===== src/rtl/led_mode_sequencer.sv =====
// led_mode_sequencer: debounced push button stepping two LEDs through modes.
// Optional LONG_PRESS_EN: a long hold forces mode OFF and pulses long_press.
module led_mode_sequencer #(
   parameter int DEBOUNCE_CYCLES   = 1000000,
   parameter int BLINK_CYCLES      = 12500000,
   parameter int LONG_PRESS_CYCLES = 100000000
) (
   input  logic       clk,
   input  logic       rst,
   input  logic       push_button,
   output logic       led_on_0,
   output logic       led_on_1,
   output logic [2:0] mode,
   output logic       press_pulse,
   output logic       long_press
);

   typedef enum logic [2:0] {
      OFF   = 3'd0,
      L0    = 3'd1,
      L1    = 3'd2,
      BOTH  = 3'd3,
      ALT   = 3'd4,
      BLINK = 3'd5
   } mode_e;

   localparam int DW = $clog2(DEBOUNCE_CYCLES);
   localparam int BW = $clog2(BLINK_CYCLES);
   localparam logic [DW-1:0] DB_LAST = DW'(DEBOUNCE_CYCLES - 1);
   localparam logic [BW-1:0] BL_LAST = BW'(BLINK_CYCLES - 1);

   if (DEBOUNCE_CYCLES < 2) begin : g_bad_db
      $error("DEBOUNCE_CYCLES must be at least 2");
   end
   if (BLINK_CYCLES < 2) begin : g_bad_bl
      $error("BLINK_CYCLES must be at least 2");
   end
   if (LONG_PRESS_CYCLES < 1) begin : g_bad_lp
      $error("LONG_PRESS_CYCLES must be at least 1");
   end

   logic          sync1;
   logic          sync2;
   logic          stable;
   logic          stable_d;
   logic [DW-1:0] db_cnt;
   logic          rise;
   logic          long_hit;
   logic [2:0]    mode_q;
   logic [2:0]    mode_next;
   logic [BW-1:0] blink_cnt;
   logic          phase;
   logic          led0_next;
   logic          led1_next;
   logic          pp_q;
   logic          lp_q;

   always_ff @(posedge clk or posedge rst) begin
      if (rst) begin
         sync1 <= 1'b0;
         sync2 <= 1'b0;
      end else begin
         sync1 <= push_button;
         sync2 <= sync1;
      end
   end

   // stable flips only after DEBOUNCE_CYCLES consecutive disagreeing samples
   always_ff @(posedge clk or posedge rst) begin
      if (rst) begin
         db_cnt   <= '0;
         stable   <= 1'b0;
         stable_d <= 1'b0;
      end else begin
         stable_d <= stable;
         if (sync2 == stable) begin
            db_cnt <= '0;
         end else if (db_cnt == DB_LAST) begin
            db_cnt <= '0;
            stable <= ~stable;
         end else begin
            db_cnt <= db_cnt + 1'b1;
         end
      end
   end

   assign rise = stable & ~stable_d;

`ifdef LONG_PRESS_EN
   localparam int HW = $clog2(LONG_PRESS_CYCLES + 1);
   localparam logic [HW-1:0] HOLD_MAX = HW'(LONG_PRESS_CYCLES);
   localparam logic [HW-1:0] HOLD_HIT = HW'(LONG_PRESS_CYCLES - 1);

   logic [HW-1:0] hold_cnt;

   // saturates so a single hold fires at most once
   always_ff @(posedge clk or posedge rst) begin
      if (rst) begin
         hold_cnt <= '0;
      end else if (!stable) begin
         hold_cnt <= '0;
      end else if (hold_cnt != HOLD_MAX) begin
         hold_cnt <= hold_cnt + 1'b1;
      end
   end

   assign long_hit = stable & (hold_cnt == HOLD_HIT);
`else
   assign long_hit = 1'b0;
`endif

   always_ff @(posedge clk or posedge rst) begin
      if (rst) begin
         mode_q <= OFF;
      end else begin
         mode_q <= mode_next;
      end
   end

   always_comb begin
      mode_next = mode_q;
      unique case (mode_q)
         OFF:     if (rise) mode_next = L0;
         L0:      if (rise) mode_next = L1;
         L1:      if (rise) mode_next = BOTH;
         BOTH:    if (rise) mode_next = ALT;
         ALT:     if (rise) mode_next = BLINK;
         BLINK:   if (rise) mode_next = OFF;
         default: mode_next = OFF;
      endcase
      if (long_hit) begin
         mode_next = OFF;
      end
   end

   // restart on mode change so every pattern opens with its on half
   always_ff @(posedge clk or posedge rst) begin
      if (rst) begin
         blink_cnt <= '0;
         phase     <= 1'b1;
      end else if (mode_next != mode_q) begin
         blink_cnt <= '0;
         phase     <= 1'b1;
      end else if (blink_cnt == BL_LAST) begin
         blink_cnt <= '0;
         phase     <= ~phase;
      end else begin
         blink_cnt <= blink_cnt + 1'b1;
      end
   end

   always_comb begin
      led0_next = 1'b0;
      led1_next = 1'b0;
      unique case (mode_q)
         L0: led0_next = 1'b1;
         L1: led1_next = 1'b1;
         BOTH: begin
            led0_next = 1'b1;
            led1_next = 1'b1;
         end
         ALT: begin
            led0_next = phase;
            led1_next = ~phase;
         end
         BLINK: begin
            led0_next = phase;
            led1_next = phase;
         end
         default: ;
      endcase
   end

   always_ff @(posedge clk or posedge rst) begin
      if (rst) begin
         led_on_0 <= 1'b0;
         led_on_1 <= 1'b0;
         pp_q     <= 1'b0;
         lp_q     <= 1'b0;
      end else begin
         led_on_0 <= led0_next;
         led_on_1 <= led1_next;
         pp_q     <= rise;
         lp_q     <= long_hit;
      end
   end

   assign mode        = mode_q;
   assign press_pulse = pp_q;
   assign long_press  = lp_q;

endmodule


===== config.mk =====
export PLATFORM = asap7
export DESIGN_NAME = led_mode_sequencer
export DESIGN_NICKNAME = d
export VERILOG_FILES = /design/src/rtl/led_mode_sequencer.sv
export SDC_FILE = /design/constraint.sdc
export NUM_CORES = 1
export LEC_CHECK = 0
export BUFFER_PORTS_ARGS = -buffer_cell BUFx3_ASAP7_75t_R
export CAP_MARGIN = 20
export CORE_UTILIZATION = 36
export CORNER = WC
export DETAILED_ROUTE_END_ITERATION = 7
export PLACE_DENSITY_LB_ADDON = 0.12
export RECOVER_POWER = 100
export SYNTH_ARGS = -nofsm -noshare
export SYNTH_HDL_FRONTEND = slang
export SYNTH_SLANG_ARGS = --single-unit

===== constraint.sdc =====
# times in ps, capacitances in fF
create_clock -name clk -period 960 [get_ports clk]
set_input_delay 240 -clock clk [delete_from_list [all_inputs] [get_ports clk]]
set_output_delay 240 -clock clk [all_outputs]
set_load 2 [all_outputs]

Word-level counts from Yosys, hierarchy flattened

Index checks and enable logic that the tools add are counted.

Order comparisons: 0
$add $sub $neg: 2
Shifts and indexed selects: 0
Muxes and demuxes: 15
Multiply operators: 0
Eq/ne operators: 9
Bitwise logic cells: 5
Divide/modulo/power cells: 0
Reductions and logical operators: 6

Operators with widths:

| kind                                                            | count |
|---|---|
| 24-bit 2-to-1 mux                                               | 2 |
| 20-bit 2-to-1 mux                                               | 2 |
| 24-bit by 1-bit adder with 24-bit output, second input constant | 1 |
| 24-bit == test, second input constant                           | 1 |
| 20-bit by 1-bit adder with 20-bit output, second input constant | 1 |
| 20-bit == test, second input constant                           | 1 |
| 3-bit 2-to-1 mux                                                | 6 |
| 3-bit case mux with 6 select lines                              | 1 |
| 3-bit by 2-bit == test with 1-bit output, second input constant | 2 |
| 3-bit == test, second input constant                            | 2 |
| 2-bit OR reduction                                              | 3 |
| 1-bit NOT                                                       | 4 |
| 3-bit by 1-bit == test with 1-bit output, second input constant | 1 |
| 3-bit logical NOT                                               | 1 |
| 3-bit inequality test                                           | 1 |
| 1-bit case mux with 3 select lines                              | 1 |
| 1-bit 2-to-1 mux                                                | 2 |
| 1-bit case mux with 2 select lines                              | 1 |
| 2-bit AND reduction                                             | 1 |
| 2-bit nonzero test                                              | 1 |
| 1-bit bitwise AND                                               | 1 |
| 1-bit == test                                                   | 1 |

Latch bits: 0
Memories: 0
Bits in registers: 55
ROM bits: 0
Bits in writable memories: 0
Output and inout bits: 7

Longest topological paths before layout

Gate-level depths: netlist (run 1).

Word-level depth: 6
Depth in mapped cells: 6

Least setup slack after synthesis (run 1)

Ideal clock, no wire load.

Path kind: register -> register
Start: register blink_cnt[0]
End: register blink_cnt[14]
Slack: 537.1 ps
Arrival: 388.8 ps
Period minus slack after synthesis: 422.9 ps
Buffers on the path: 1
Cell stages (with the launch flop): 6
Cells stage by stage: DFFASRHQNx1 > OR5x1 > OR4x1 > BUFx6f > XOR2x2 > AND2x2

Word-level cells in the longest chain between the ends: 3
Elaborated cells between the ends (all ways): 4
Those cells by class: 1 x add/sub; 1 x eq/ne; 2 x mux

Ends and longest elaborated chain:

| what                                                                              | line     | RTL |
|---|---|---|
| from (decl)                                                                       | 51       | `logic [BW-1:0] blink_cnt;` |
| from (signal assigned)                                                            | 148      | `blink_cnt <= blink_cnt + 1'b1;` |
| 24-bit by 1-bit adder with 24-bit output / 24-bit == test (equally long branches) | 148, 144 |  |
| 24-bit 2-to-1 mux (*)                                                             | 144      | `end else if (blink_cnt == BL_LAST) begin` |
| 24-bit 2-to-1 mux (*)                                                             | 141      | `end else if (mode_next != mode_q) begin` |

Every way passes the cells marked *; elsewhere a longest branch is shown, timed or not.
A chain may end at the register's enable or synchronous reset.

Final worst setup path (run 1)

Start: register mode_q[1] (netlist: mode[1])
End: output mode[1]

RTL lines:

| what                   | line | RTL |
|---|---|---|
| from (decl)            | 49   | `logic [2:0] mode_q;` |
| from (signal assigned) | 116  | `mode_q <= mode_next;` |
| to (decl)              | 13   | `output logic [2:0] mode,` |

No word-level cell between the ends.

==> results of run 1 <==
-- registers in the layout, summed over array words and instances (netlist names) --
signal / flops
press_pulse: 1
phase: 1
stable_d: 1
blink_cnt: 24
led_on_1: 1
stable: 1
sync2: 1
sync1: 1
db_cnt: 20
mode: 3
led_on_0: 1
-- power by group --
part	internal [W]	total [W]	switching, W
Combinational	0.000000760	0.00000388	0.00000278
Sequential	0.0000306	0.0000310	0.000000351
Clock	0.0000112	0.0000288	0.0000176
Total	0.0000425	0.0000637	0.0000208
-- metal layers --
metal,GRT usage [%],vias to the layer above,part of all wire [%]
M3,10.7,95,48
M4,1.50,8,5.5
M1,-,1058,-
M6,0,0,0
M5,1.25,0,1.4
M7,0,-,0
M2,13.9,1572,45
-- layout make-up --
type	count	area (um2)	area share (%)
inverters	29	1.27	2.60
well taps	80	2.33	4.79
clock buffers	6	0.685	1.41
flip-flops and latches	55	20.8	42.8
repair buffers	10	0.729	1.50
tie cells	56	2.45	5.03
multi-input cells	190	20.2	41.5
clock inverters	2	0.190	0.389
-- worst reg2reg max path: stages, from the launching register on --
cell and delay (ps):
DFFASRHQNx1 122, OR5x1 135, OR4x1 139, XOR2x2 82
AND2x2 29
-- cell usage in the layout (no fill, tap or decap) --
cell type / count
NOR3x1: 5
AO31x2: 7
OR5x1: 5
AND4x2: 4
AND4x1: 7
OR2x2: 16
AOI22x1: 1
INVx5: 1
OR3x1: 27
DFFASRHQNx1: 55
INVx4: 1
AND2x2: 10
INVx1: 29
OA21x2: 4
TIELOx1: 1
AND5x1: 2
BUFx2: 10
BUFx4: 5
TIEHIx1: 55
BUFx8: 1
OA31x2: 2
AND3x1: 26
OA211x2: 5
XNOR2x2: 2
OAI21x1: 13
AOI21x1: 2
NOR2x1: 8
OR4x1: 11
AO21x1: 4
XOR2x2: 7
NAND2x1: 22
-- cells by family (layout without fill, tap and decap cells) --
| family | after synthesis | after routing | synth area share (%) |
|---|---|---|---|
| flip-flops | 55 | 55 | 47.6 |
| AO/OA/AOI/OAI | 38 | 38 | 12.1 |
| other | 2 | 56 | 0.200 |
| buffers and inverters | 46 | 47 | 6.12 |
| AND/OR/NAND/NOR | 143 | 143 | 30.7 |
| XOR/XNOR | 9 | 9 | 3.29 |
-- per-stage QoR --
| step | power (W) | setup slack (ps) |
|---|---|---|
| CTS | 0.0000647 | 414 |
| floorplan | 0.0000355 | 382 |
| finish | 0.0000637 | 410 |
| global route | 0.0000662 | 399 |
| global placement | 0.0000360 | 443 |
| detailed placement | 0.0000360 | 439 |
-- path summary, 6_finish.rpt --
path	from	to	cells past startpoint
worst max register to register	blink_cnt[0]$_DFF_PP0_	blink_cnt[14]$_DFF_PP0_	4
worst max-delay path	mode[1]$_DFF_PP0_	mode[1]	2
min in group asynchronous	rst	press_pulse$_DFF_PP0_	2
worst min-delay path	sync1$_DFF_PP0_	sync2$_DFF_PP0_	1
max in group asynchronous	rst	blink_cnt[10]$_DFF_PP0_	3
worst min register to register	sync1$_DFF_PP0_	sync2$_DFF_PP0_	1
==> summary.md, run 1 <==
| Metric | Value |
|---|---|
| Status | finished with violations |
| Failing checks | max-slew violations |
| Final design instance area without fill | 48.7 um2 |
| PwrDens | 1310 mW/mm2 |
| Max-slew violations | 32 |
| Post-synthesis async set-or-reset flop share | 100% |
| Routed Antenna Nets | 0 |
| Max_cap viols | 0 |
| DP HPWL | 510 um |
| Slew headroom | -27.8% |
| Post-CTS Setup Inserts | 0 |
| CP max stage delay | 124 ps |
| TritonCTS Buffers | 5 |
| Fin. Hold Viols | 0 |
| Mapped Area | 43.8 um2 |
| Yosys warns | 1 |
| CP max stage cell | DFFASRHQNx1 |
| Worst-Skew Late Latency | 88 ps |
| RSZ-0062 raised after global routing | no |
| CP Data Arrival Time | 310 ps |
| CTS tree | built |
| DIE HEIGHT | 13.0 um |
| Clock skew | 6.83 ps |
| CTS max path bufs | 2 |
| Initial drt markers | 75 |
| Die X | 13.0 um |
| Port Buffers | 8 |
| Overall Global Routing Usage | 5.57% |
| Tcrit/Tclk final | 57.3% |
| Startpoint Class | register |
| Post-route setup TNS | 0 ps |
| Syn Inst Count | 293 |
| Largest net degree at the start of global routing | 32 |
| Avg WL per Cell | 1.71 um |
| Routed vias/inst | 6.39 |
| Distinct cell type count after synthesis | 29 |
| Routed WL | 731 um |
| Worst Path Max Fanout | 5 |
| Register bit total from synthesis | 55 |
| IO Pins | 10 |
| Final count of negative-setup-slack endpoints | 0 |
| DRC Markers | 0 |
| Filler instances | 620 |
| Final #Nets | 350 |
| M2 WL | 332 um |
| WS Path Type | register to primary output |
| CTS resizes | 0 |
| Area of the die | 170 um2 |
| Leading area contributor after synthesis | DFFASRHQNx1 |
| Crit path max-delay family | flip-flops |
| Critical Path, Cell by Cell | INVx1 > BUFx2 |
| CP required | 720 ps |
| Inst Count DP | 420 |
| Post-synth top flop | DFFASRHQNx1 |
| R2R Setup Slk | 427 ps |
| Top cell type's share of synthesized area | 47.6% |
| Layout Cells excl Fill | 428 |
| Fmax | 1.82 GHz |
| GRT overflow | 0 |
| Post-DP Area | 48.0 um2 |
| Buf+Inv Stages, Crit Path | 2 |
| Sequential share of the synthesized area | 47.6% |
| Area delta synth->final | 11.1% |
| Via Count | 2,733 |
| First-pass GRT wire length | 1.22 mm |
| Diode count | 0 |
| CTS HTree Levels | 2 |
| Share of layout cells above drive strength 1 | 21.6% |
| Synth top cells by count | DFFASRHQNx1, INVx1, OR3x1 |
| WHS | 65.6 ps |
| Synth top area cells | DFFASRHQNx1, OR3x1, AND3x1, NAND2x1, AO31x2 |
| Top-count cell post-synth | DFFASRHQNx1 |
| Worst vdd ir | 722 uV |
| Hold-fix buffers, CTS | 0 |
| DR pass1 iterations | 3 |
| DR WL M4 | 40 um |
| CTS root buf | BUFx4 |
| Clk sinks | 55 |
| Number of global-route vias before repair | 2,529 |
| Initial Util | 37.0% |
| Worst-Margin Slew | 409 ps |
| Tmin final | 550 ps |
| Syn avg cell area | 0.150 um2 |
| Rows | 40 |
| Post-layout util | 41.1% |
| Pleak | 462 nW |
| Hold Path Class | register to register |
| Critical Path Sink Type | primary output |
| Wire length on M3 | 348 um |
| Clk pin slew, worst setup/hold paths | 48 ps |
| Placer congestion estimate | 0.502 |
| Core Region | 118 um2 |
No activity file was read; power rests on OpenSTA's default activity.
==> run 2: changes to the inputs <==
==> constraint.sdc (replaced) <==
# times in ps, capacitances in fF
create_clock -name clk -period 548 [get_ports clk]
set_input_delay 137 -clock clk [delete_from_list [all_inputs] [get_ports clk]]
set_output_delay 137 -clock clk [all_outputs]
set_load 2 [all_outputs]
==> summary.md, run 2 (synthesis gave the netlist of run 1 again) <==
| Metric | Value |
|---|---|
| Status | finished with violations |
| Failing checks | max-slew violations |
| Routed vias/inst | 6.42 (+0.50%) |
| Max reg flops | 24 (unchanged) |
| Tcrit/Tclk final | 85.2% |
| Via Count | 2,753 (+0.73%) |
| Worst vdd ir | 1190 uV (+64%) |
| Rows | 40 (unchanged) |
| Tmin final | 467 ps |
| Initial Util | 37.0% (unchanged) |
| Pre-CTS setup slack | 84.5 ps (-354 ps) |
| CP max stage cell | DFFASRHQNx1 |
| DR pass1 iterations | 3 (unchanged) |
| Overall Global Routing Usage | 5.63% (+0.063 points) |
| Routed WL | 741 um (+1.4%) |
| PwrDens | 2330 mW/mm2 (+78%) |
| CTS root buf | BUFx4 |
| Critical Path Sink Type | register |
| Final setup margin | 81.2 ps (-329 ps) |
| Final #Nets | 351 (+0.29%) |
| Hold Path Class | primary input to register |
| Initial drt markers | 59 (-21%) |
| Routed Antenna Nets | 0 (unchanged) |
| Fmax | 2.14 GHz |
| Diode count | 0 (unchanged) |
| Startpoint Class | register |
| CTS HTree Levels | 2 (unchanged) |
| First-pass GRT wire length | 1.23 mm (+1.2%) |
| Hold-fix buffers, CTS | 0 (unchanged) |
| Max-slew violations | 29 (-9.4%) |
| CTS max path bufs | 2 (unchanged) |
| Port Buffers | 8 (unchanged) |
| CP max stage delay | 116 ps (-7 ps) |
| TritonCTS Buffers | 5 (unchanged) |
| Clk sinks | 55 (unchanged) |
| Largest Register | blink_cnt |
| Clk pin slew, worst setup/hold paths | 45 ps (-2 ps) |
| Max_cap viols | 0 (unchanged) |
| Number of global-route vias before repair | 2,599 (+2.8%) |
| CTS tree | built |
| CTS resizes | 0 (unchanged) |
| Avg WL per Cell | 1.73 um (+1.1%) |
| Share of layout cells above drive strength 1 | 21.8% (+0.22 points) |
| Placer congestion estimate | 0.541 (+7.8%) |
| CP required | 613 ps (-107 ps) |
| Post-layout util | 41.3% (+0.12 points) |
| Critical Path, Cell by Cell | OR5x1 > BUFx2 > OR2x2 > OR3x1 > AND4x2 |
| Post-DP Area | 48.1 um2 (+0.24%) |
| Final count of negative-setup-slack endpoints | 0 (unchanged) |
| CP Data Arrival Time | 531 ps (+222 ps) |
| Worst-Margin Slew | 382 ps (-27.0 ps) |
| RSZ-0062 raised after global routing | no |
| Area of the die | 170 um2 (unchanged) |
| DP HPWL | 522 um (+2.4%) |
| DRC Markers | 0 (unchanged) |
| DIE HEIGHT | 13.0 um (unchanged) |
| IO Pins | 10 (unchanged) |
| Worst Path Max Fanout | 13 (+8) |
| Core Region | 118 um2 (unchanged) |
| Die X | 13.0 um (unchanged) |
| Slew headroom | -19.4% (+8.4 points) |
| Final design instance area without fill | 48.9 um2 (+0.30%) |
| Pleak | 465 nW (+0.67%) |
| Area delta synth->final | 11.5% |
| Most frequent cells in the layout | DFFASRHQNx1, TIEHIx1, INVx1, OR3x1, AND3x1 |
| Worst-Skew Late Latency | 87 ps (about the same) |
| WHS | 45.0 ps (-20.6 ps) |
| Clock skew | 6.37 ps (-0.451 ps) |
| WS Path Type | register to register |
| Largest net degree at the start of global routing | 29 (-9.4%) |
| Fin. Hold Viols | 0 (unchanged) |
| Post-CTS Setup Inserts | 0 (unchanged) |
| GRT overflow | 0 (unchanged) |
| Post-route setup TNS | 0 ps (unchanged) |
## run 2: changes by cell type in the layout (fill, tap and decap cells not counted), sizes merged
cell | before | now
BUF | 16 | 18
INV | 31 | 30
## run 2: final cells by class
class,count,area [um2]
fill,643,69.5
sequential,55,20.8
multi-input combinational,190,20.2
tie,56,2.45
tap,80,2.33
inverter,29,1.27
clock buffer,7,0.860
timing repair buffer,11,0.802
clock inverter,1,0.0875
## run 2: metal layers
layer | share of wire, % | up-vias | GRT usage [%] | wire, um
M3 | 49 | 83 | 11.4 | 366
M6 | 0 | 0 | 0 | 0
M5 | 1.3 | 0 | 1.40 | 10
M1 | - | 1060 | - | -
M7 | 0 | - | 0 | 0
M2 | 44 | 1598 | 13.3 | 327
M4 | 4.9 | 12 | 1.43 | 36
## run 2: path summary, 6_finish.rpt
path | endpoint | slack [ps] | depth (start not counted) | startpoint
max | blink_cnt[15]$_DFF_PP0_ | 81 | 5 | blink_cnt[0]$_DFF_PP0_
min | sync1$_DFF_PP0_ | 45 | 1 | push_button
max reg2reg | blink_cnt[15]$_DFF_PP0_ | 81 | 5 | blink_cnt[0]$_DFF_PP0_
min reg2reg | sync2$_DFF_PP0_ | 71 | 1 | sync1$_DFF_PP0_
max in group asynchronous | blink_cnt[22]$_DFF_PP0_ | 167 | 3 | rst
min in group asynchronous | db_cnt[19]$_DFF_PP0_ | 148 | 2 | rst
## run 2: stage by stage
step / power, W / instances
6_report: 0.000114 / 429
5_1_grt: 0.000119 / 429
4_1_cts: 0.000116 / 429
3_5_place_dp: 0.0000629 / 421
3_3_place_gp: 0.0000629 / 421
2_1_floorplan: 0.0000619 / 347
## run 2: report_power, final
part / internal, W / switching (W) / total [W] / leakage [nW]
clock network: 0.0000233 / 0.0000297 / 0.0000531 / 16.3
logic: 0.00000133 / 0.00000490 / 0.00000657 / 344
registers: 0.0000536 / 0.000000603 / 0.0000543 / 105
## run 2: critical path, delay by kind of cell (launching register included)
family        cells  cell delay [ps]
buf+inv           1               59
simple gates      4              267
flops             1              116
